==> src/rtl/uart_conf_rx.sv <==
// UART configuration receiver: a bit engine recovers bytes from the serial line and a
// packet decoder commits the parameter bank only when sync, payload and checksum are all good.
module uart_conf_rx #(
  parameter int              CLK_HZ       = 50_000_000,
  parameter int              BAUD         = 9600,
  parameter int              PAR_CNT      = 4,
  parameter int              PAR_W        = 16,
  parameter int              PARITY       = 0,
  parameter logic [7:0]      SYNC_BYTE    = 8'hA5,
  parameter int              TIMEOUT_BITS = 20,
  parameter logic [PAR_W-1:0] PAR_RST     = '0
) (
  input  logic                     clk,
  input  logic                     rst,
  input  logic                     uart_data,
  output logic [PAR_CNT*PAR_W-1:0] par_out,
  output logic                     conf_valid,
  output logic                     conf_err,
  output logic [7:0]               rx_byte,
  output logic                     rx_strobe,
  output logic [1:0]               state
);

  localparam int DIV     = (CLK_HZ + BAUD / 2) / BAUD;
  localparam int BYTES   = (PAR_W + 7) / 8;
  localparam int CNT_W   = $clog2(DIV);
  localparam int TO_CLKS = TIMEOUT_BITS * DIV;
  localparam int TO_W    = $clog2(TO_CLKS + 1);
  localparam int PI_W    = (PAR_CNT > 1) ? $clog2(PAR_CNT) : 1;
  localparam int SI_W    = (BYTES > 1) ? $clog2(BYTES) : 1;

  localparam logic [CNT_W-1:0] HALF_CNT = CNT_W'(DIV / 2);
  localparam logic [CNT_W-1:0] LAST_CNT = CNT_W'(DIV - 1);
  localparam logic [TO_W-1:0]  TO_LAST  = TO_W'(TO_CLKS - 1);
  localparam logic [PI_W-1:0]  LAST_PAR = PI_W'(PAR_CNT - 1);
  localparam logic [SI_W-1:0]  LAST_SUB = SI_W'(BYTES - 1);

  typedef enum logic [2:0] {B_IDLE, B_START, B_BITS, B_PAR, B_STOP} bit_state_t;
  typedef enum logic [1:0] {HUNT = 2'b00, DATA = 2'b01, CSUM = 2'b10} pkt_state_t;

  logic [1:0] sync_q;
  logic       rx_s;
  logic       rx_prev;

  bit_state_t       bstate, bstate_d;
  logic [CNT_W-1:0] cnt, cnt_d;
  logic [2:0]       bit_idx, bit_idx_d;
  logic [7:0]       shreg, shreg_d;
  logic             par_bad, par_bad_d;
  logic             stop_hit;
  logic             frame_ok;
  logic             byte_err;

  pkt_state_t       pstate, pstate_d;
  logic [7:0]       sum;
  logic [PI_W-1:0]  par_idx;
  logic [SI_W-1:0]  sub_idx;
  logic [TO_W-1:0]  timer;
  logic [PAR_W-1:0] shadow [PAR_CNT];
  logic             start_pkt, take_data, commit, abort, timed_out;

  // Synchronised copies reset to idle-high so reset never fakes a start edge.
  always_ff @(posedge clk) begin
    if (rst) begin
      sync_q  <= 2'b11;
      rx_prev <= 1'b1;
    end else begin
      sync_q  <= {sync_q[0], uart_data};
      rx_prev <= sync_q[1];
    end
  end

  assign rx_s = sync_q[1];

  always_comb begin
    bstate_d  = bstate;
    cnt_d     = cnt + 1'b1;
    bit_idx_d = bit_idx;
    shreg_d   = shreg;
    par_bad_d = par_bad;
    stop_hit  = 1'b0;
    unique case (bstate)
      B_IDLE: begin
        cnt_d = '0;
        if (rx_prev && !rx_s) begin
          bstate_d  = B_START;
          par_bad_d = 1'b0;
        end
      end
      B_START: begin
        if (cnt == HALF_CNT) begin
          cnt_d     = '0;
          bit_idx_d = '0;
          bstate_d  = rx_s ? B_IDLE : B_BITS;
        end
      end
      B_BITS: begin
        if (cnt == LAST_CNT) begin
          cnt_d     = '0;
          shreg_d   = {rx_s, shreg[7:1]};
          bit_idx_d = bit_idx + 3'd1;
          if (bit_idx == 3'd7) bstate_d = (PARITY != 0) ? B_PAR : B_STOP;
        end
      end
      B_PAR: begin
        if (cnt == LAST_CNT) begin
          cnt_d     = '0;
          par_bad_d = (^{shreg, rx_s}) != (PARITY == 2);
          bstate_d  = B_STOP;
        end
      end
      B_STOP: begin
        if (cnt == LAST_CNT) begin
          cnt_d    = '0;
          stop_hit = 1'b1;
          bstate_d = B_IDLE;
        end
      end
      default: bstate_d = B_IDLE;
    endcase
  end

  assign frame_ok = rx_s && !par_bad;

  always_ff @(posedge clk) begin
    if (rst) begin
      bstate    <= B_IDLE;
      cnt       <= '0;
      bit_idx   <= '0;
      shreg     <= '0;
      par_bad   <= 1'b0;
      rx_strobe <= 1'b0;
      byte_err  <= 1'b0;
      rx_byte   <= '0;
    end else begin
      bstate    <= bstate_d;
      cnt       <= cnt_d;
      bit_idx   <= bit_idx_d;
      shreg     <= shreg_d;
      par_bad   <= par_bad_d;
      rx_strobe <= stop_hit && frame_ok;
      byte_err  <= stop_hit && !frame_ok;
      if (stop_hit && frame_ok) rx_byte <= shreg;
    end
  end

  // A byte event beats a timeout landing in the same cycle.
  assign timed_out = (timer == TO_LAST);

  always_comb begin
    pstate_d  = pstate;
    start_pkt = 1'b0;
    take_data = 1'b0;
    commit    = 1'b0;
    abort     = 1'b0;
    unique case (pstate)
      HUNT: begin
        if (rx_strobe && rx_byte == SYNC_BYTE) begin
          pstate_d  = DATA;
          start_pkt = 1'b1;
        end
      end
      DATA: begin
        if (byte_err) begin
          abort    = 1'b1;
          pstate_d = HUNT;
        end else if (rx_strobe) begin
          take_data = 1'b1;
          if (par_idx == LAST_PAR && sub_idx == LAST_SUB) pstate_d = CSUM;
        end else if (timed_out) begin
          abort    = 1'b1;
          pstate_d = HUNT;
        end
      end
      CSUM: begin
        if (byte_err || (!rx_strobe && timed_out)) begin
          abort    = 1'b1;
          pstate_d = HUNT;
        end else if (rx_strobe) begin
          commit   = (rx_byte == sum);
          abort    = (rx_byte != sum);
          pstate_d = HUNT;
        end
      end
      default: pstate_d = HUNT;
    endcase
  end

  // Parameters arrive MSB byte first; shifting into a PAR_W register truncates the excess.
  always_ff @(posedge clk) begin
    if (rst) begin
      pstate     <= HUNT;
      sum        <= '0;
      par_idx    <= '0;
      sub_idx    <= '0;
      timer      <= '0;
      conf_valid <= 1'b0;
      conf_err   <= 1'b0;
      par_out    <= {PAR_CNT{PAR_RST}};
      for (int k = 0; k < PAR_CNT; k++) shadow[k] <= '0;
    end else begin
      pstate     <= pstate_d;
      conf_valid <= commit;
      conf_err   <= abort;
      if (pstate_d == HUNT || start_pkt || rx_strobe || byte_err) timer <= '0;
      else timer <= timer + 1'b1;
      if (start_pkt) begin
        sum     <= '0;
        par_idx <= '0;
        sub_idx <= '0;
      end
      if (take_data) begin
        sum             <= sum + rx_byte;
        shadow[par_idx] <= PAR_W'({shadow[par_idx], rx_byte});
        if (sub_idx == LAST_SUB) begin
          sub_idx <= '0;
          par_idx <= par_idx + 1'b1;
        end else begin
          sub_idx <= sub_idx + 1'b1;
        end
      end
      if (commit) begin
        for (int k = 0; k < PAR_CNT; k++) par_out[k*PAR_W +: PAR_W] <= shadow[k];
      end
    end
  end

  assign state = pstate;

endmodule

==> config.mk <==
export PLATFORM = asap7
export DESIGN_NAME = uart_conf_rx
export DESIGN_NICKNAME = d
export VERILOG_FILES = /design/src/rtl/uart_conf_rx.sv
export SDC_FILE = /design/constraint.sdc
export NUM_CORES = 1
export LEC_CHECK = 0
export BUFFER_PORTS_ARGS = -buffer_cell BUFx2_ASAP7_75t_R
export CAP_MARGIN = 20
export CORE_ASPECT_RATIO = 1.1
export CORE_MARGIN = 3
export CORE_UTILIZATION = 54
export CORNER = BC
export CTS_CLUSTER_SIZE = 10
export DETAILED_ROUTE_END_ITERATION = 8
export PLACE_DENSITY = 0.78
export SYNTH_ARGS = -nofsm -noshare
export SYNTH_HDL_FRONTEND = slang
export SYNTH_SLANG_ARGS = --single-unit
==> constraint.sdc <==
# times in ps, capacitances in fF
create_clock -name clk -period 250 [get_ports clk]
set_input_delay 12.5 -clock clk [delete_from_list [all_inputs] [get_ports clk]]
set_output_delay 12.5 -clock clk [all_outputs]
set_load 10 [all_outputs]
; ---- After elaboration in Yosys (flattened, before gate mapping)
; Memory sizes are Yosys's and may differ from the RTL's. A register that Yosys moved wholly into a read port is not among the register bits.
; Cells that the tools add are included.
[totals]
register_bits = 73
latch_bits = 0
ram_bits = 64
romBits = 0
inputBits = 3
output_inout_bits = 77
word_cells = 131
n_memories = 1
[memory_table]
columns = name, words, width, rd, rd_clocked_by_memory_dff, wr, line
row1 = shadow, 4, 16, 5, 5, 4, 59  ; logic [PAR_W-1:0] shadow [PAR_CNT];
[classes]
add_sub_neg = 6
multipliers = 0
div_mod_pow = 0
magnitude_cmp = 0
n_eq_ne = 20
shifts = 0
muxes = 58
bitwise = 0
n_reduce_logical = 29
[ops]
columns = cell, n
row1 = $pmux 13 s3, 1
row2 = $mux 1, 26
row3 = $mux 13, 2
row4 = $mux 2, 13
row5 = $mux 3, 8
row6 = $add 17x1->17 const B, 1
row7 = $eq 17x17->1 const B, 1
row8 = $mux 16, 1
row9 = $mux 8, 2
row10 = $reduce_or 16->1, 1
row11 = $pmux 3 s5, 1
row12 = $add 13x1->13 const B, 1
row13 = $eq 13x12->1 const B, 1
row14 = $eq 13x13->1 const B, 1
row15 = $ne 2x2->1 const B, 6
row16 = $reduce_xor 9->1, 1
row17 = $add 8x8->8, 1
row18 = $eq 8x8->1, 1
row19 = $eq 8x8->1 const B, 1
row20 = $ne 8x8->1, 1
row21 = $logic_and 1x1->1, 7
row22 = $eq 3x2->1 const B, 2
row23 = $eq 3x3->1 const B, 2
row24 = $pmux 2 s3, 1
row25 = other kinds (18), 30

; ---- Logic depth before layout (Yosys ltp)
[logic_depth]
ltp_word = 11
mapped_depth = 10
ltp_nobuf = 9

; ---- Worst setup path before layout
; No wires, ideal clock.
[synth_timing]
path_kind = reg-to-reg
start = register rx_byte[2]
end = register sum[7]
setup_ps = 8.9
arrival_time_ps = 247.8
t_required_ps = 241.1
slack_ps = -6.8
path_stages_with_launch = 10
n_path_buf = 1
synth_period_minus_slack_ps = 256.8
cell_sequence = DFFHQNx1 -> BUFx2 -> INVx1 -> FAx1 -> MAJx2 -> MAJx2 -> MAJx2 -> OAI21x1 -> OA211x2 -> OR3x1
[synth_via]
elab_chain_len = 5
word_cells_on_any_way = 7
cone_classes = add/sub: 1 / eq/ne: 1 / mux: 3 / reduce/logical: 2
[synth_rtl]
columns = element, line
row1 = start: declaration, 19  ; output logic [7:0] rx_byte,
row2 = start signal: assignment, 143  ; if (stop_hit && frame_ok) rx_byte <= shreg;
row3 = branches (longest 5 deep; another with $add 8x8->8), --
row4 = end signal: assignment, 213  ; sum <= sum + rx_byte;
row5 = end: declaration, 55  ; logic [7:0] sum;
; Parallel ways; which one is timed is not known.
; A chain may end at the register's enable or synchronous reset.

; ---- Worst setup path in the final report
[layout_timing]
start = register rx_byte[1]
end = register sum[7]
; The elaborated chain is that of the path after synthesis.

==> key figures <==
Worst hold path
  • Worst hold path class: input pin to flip-flop
  • Hold Path Origin: uart_data
  • Worst Hold End: sync_q[0]
  • Worst hold path stage count: 6

Clock network
  • Hold buffers post-CTS: 8
  • Setup bufs post-CTS: 0
  • Clk root buf: BUFx4
  • TritonCTS sink count: 201
  • Maximum buffer depth of the clock tree: 3
  • Cts bufs inserted: 24
  • Resize count post-CTS: 0
  • Clock Latency Late Sink: around 70 ps
  • CTS tree: built
  • Clock-pin slew on the worst setup and hold paths: around 12 ps
  • H-tree depth: 1

Run
  • Max-cap violation count: 0

Placement
  • Global placer's final weighted congestion: roughly 0.54
  • Post-DP HPWL: 1740 um
  • Setup WS pre-CTS: between 9 and 10 ps
  • IO Port Bufs: 79
  • Placed Instance Area: 138 um^2

Logic synthesis
  • Cell area after synthesis: between 100 and 150 um^2
  • Mapped Cells: around 1.0k
  • Syn Area/Cell: between 0.1 and 0.15 um^2
  • Yosys reg bits: around 200
  • Yosys warns: 1
  • Synth Net Count: between 1k and 1.5k
  • Asr flop ratio synth: 0
  • Post-synth cell types: a little over 40
  • Top FF cell, synth: DFFHQNx1
  • Seq/Total Area, Yosys: 0.450

STA
  • Min Tclk post-route: 238 ps
  • Final worst slack: around 12 ps
  • Max Freq: about 4200 MHz
  • Pins over their slew limit: 0
  • Tcrit/Tclk final: 0.951
  • Slew headroom: 0.665
  • Final hold vios: 0
  • Tightest Pin Transition: about 110 ps
  • Unrepaired setup endpoints after global routing: false
  • Finish-stage setup viols: 0
  • Setup Skew: between 4 and 5 ps

Setup path
  • R2R setup slack: around 12 ps
  • Crit-path max FO: 4
  • R2R depth: 8
  • Arr. time, crit path: 302 ps
  • CP required: 315 ps
  • Reg2reg start: rx_byte[1]
  • Worst R2R End: sum[7]
  • CP endpoint kind: flip-flop
  • Setup crit start kind: flip-flop
  • Critical path class: flip-flop to flip-flop

Global routing
  • Number of global-route vias before repair: 7955
  • Largest net degree at the start of global routing: between 60 and 70
  • M3 GRT Util: 0.131
  • M4 usage: 0.0176
  • Total gr overflow: 0
  • GR peak layer: M2
  • GRT Total Usage: 0.0629
  • M2 Use GR: 0.144
  • Global-route wire length before repair: 3990 um

Floorplanning
  • # IOs: 80
  • Core area: about 230 um^2
  • Initial Utilization: 0.554
  • Die area: ~460 um^2
  • DIE WIDTH: about 21 um
  • DIE HEIGHT: 22.3 um
  • Rows: 59

Layout
  • ANT cells: 0
  • Layout cell share with drive strength beyond 1: 0.325
  • Area of the multi-input gates: 58.4 um^2
  • Final instance area: 143 um^2
  • Reg area: a little under 60 um^2
  • Number of fill cells in the layout: around 1.2k
  • Synth-to-layout area growth: 9.82%
  • Nets: approximately 1.1k

Power
  • Switching Fraction: 0.206
  • Clock Power Share: 0.405
  • Worst vdd ir: about 5.9 mV
  • Sw Pwr: 446 uW
  • Combinational share of power: 0.027
  • Sequential share of power: 0.568
  • Cell area power density: 15100 mW/mm^2
  • Internal Power: ~1700 uW
  • Leak Pwr: around 0.10 uW

Routing
  • Initial drt markers: around 310
  • DRC: 0
  • Total Wirelength: 2490 um
  • ANT nets after route: 0
  • Initial DRT Pass Iterations: 4
  • Post-DR wirelength/cell: between 2 and 2.5 um
  • Routed vias: a little under 9k
  • Via density: ~7

Status
  • Status: completed
## power groups by stage
stage / clock (uW) / combinational (uW) / sequential, uW
CTS: 882 / 59.1 / 1230
floorplan: 0 / 58.3 / 1260
global route: 918 / 62.0 / 1220
global placement: 0 / 56.1 / 1260
finish: 874 / 58.8 / 1230
detailed placement: 0 / 56.1 / 1260
## logic make-up after synthesis
| family | synth area share |
|---|---|
| flops | 0.450 |
| simple gates | 0.158 |
| fa+ha+maj | 0.00919 |
| compound gates | 0.242 |
| buf+inv | 0.101 |
| xor+xnor | 0.0396 |
## synthesized netlist by cell type (9+ instances only)
cell | count | share of area
AND4x1 | 15 | 0.012
INVx1 | 179 | 0.060
OA211x2 | 91 | 0.082
AOI21x1 | 12 | 0.011
OR3x1 | 50 | 0.034
XOR2x2 | 13 | 0.016
NAND2x1 | 35 | 0.024
OAI22x1 | 9 | 0.010
BUFx3 | 15 | 0.010
AO21x1 | 96 | 0.065
XNOR2x2 | 18 | 0.022
AND3x1 | 42 | 0.028
AND2x2 | 23 | 0.015
OA21x2 | 30 | 0.024
NOR2x1 | 14 | 0.0094
DFFHQNx1 | 201 | 0.45
BUFx2 | 53 | 0.030
OR4x1 | 19 | 0.015
OAI21x1 | 47 | 0.042
## worst max path at each step
stage	depth (start not counted)	startpoint	endpoint
2_1_floorplan	10	rx_byte[0]	sum[7]
3_3_place_gp	9	sum[0]	sum[7]
3_5_place_dp	9	rx_byte[0]	sum[7]
4_1_cts	8	sum[1]	sum[7]
5_1_grt	8	sum[1]	sum[7]
6_report	8	rx_byte[1]	sum[7]
## final cells by class
| cell class | count | share of cell area |
|---|---|---|
| Clock buffer | 31 | 0.0331 |
| Tap cell | 118 | 0.0241 |
| Inverter | 179 | 0.0550 |
| Sequential cell | 201 | 0.410 |
| Multi-Input combinational cell | 552 | 0.409 |
| Timing Repair Buffer | 126 | 0.0691 |
## state kept, by name (all words and copies together), names as in the netlist, 2 cells and up
name     cells
shadow      64
shreg        8
sum          8
cnt         13
par_out     64
bstate       3
bit_idx      3
par_idx      2
timer       17
rx_byte      8
sync_q       2
state        2
## critical path, cell delays in order, from the launching register on
cell	delay [ps]
DFFHQNx1	49
FAx1	32
FAx1	32
MAJx2	25
MAJx2	19
MAJx2	18
OAI21x1	9
OA211x2	28
OR3x1	19
## through the flow
stage	utilization	std cells	setup TNS, ps	hold WS, ps	total power [uW]
floorplan	-	1001	-2.15	17.1	1320
global placement	0.586	1168	0	28.7	1320
detailed placement	0.586	1168	0	28.8	1320
CTS	0.608	1207	0	2.01	2170
global route	0.608	1207	0	0.998	2200
finish	0.608	1207	0	4.72	2160
## metal layers
metal / wire length [um] / share of wire / vias to the layer above
M3: 1250 / 0.50 / 394
M4: 234 / 0.094 / 75
M1: - / - / 3520
M5: 46 / 0.018 / 0
M7: 0 / 0 / -
M2: 961 / 0.39 / 4699
M6: 0 / 0 / 0
## layout by cell type, fill, tap and decap left out, types with 2 or more instances in the layout
cell and instances:
AND3x1 42, OAI22x1 9, FAx1 2, OR3x1 50, MAJx2 6, OR4x1 19, AND4x1 15, DFFHQNx1 201
INVx1 177, BUFx8 22, BUFx4 3, BUFx6f 2, INVx2 2, NOR2x1 14, XNOR2x2 18, NAND3x1 2
OR5x1 3, OR2x2 6, BUFx2 90, NAND2x1 35, OAI21x1 47, OA21x2 30, BUFx3 37, AOI21x1 12
XOR2x2 13, AND2x2 23, AO21x1 96, AND5x1 4, OA211x2 91, BUFx4f 3
Note: power is estimated with default switching activity, not from simulation.
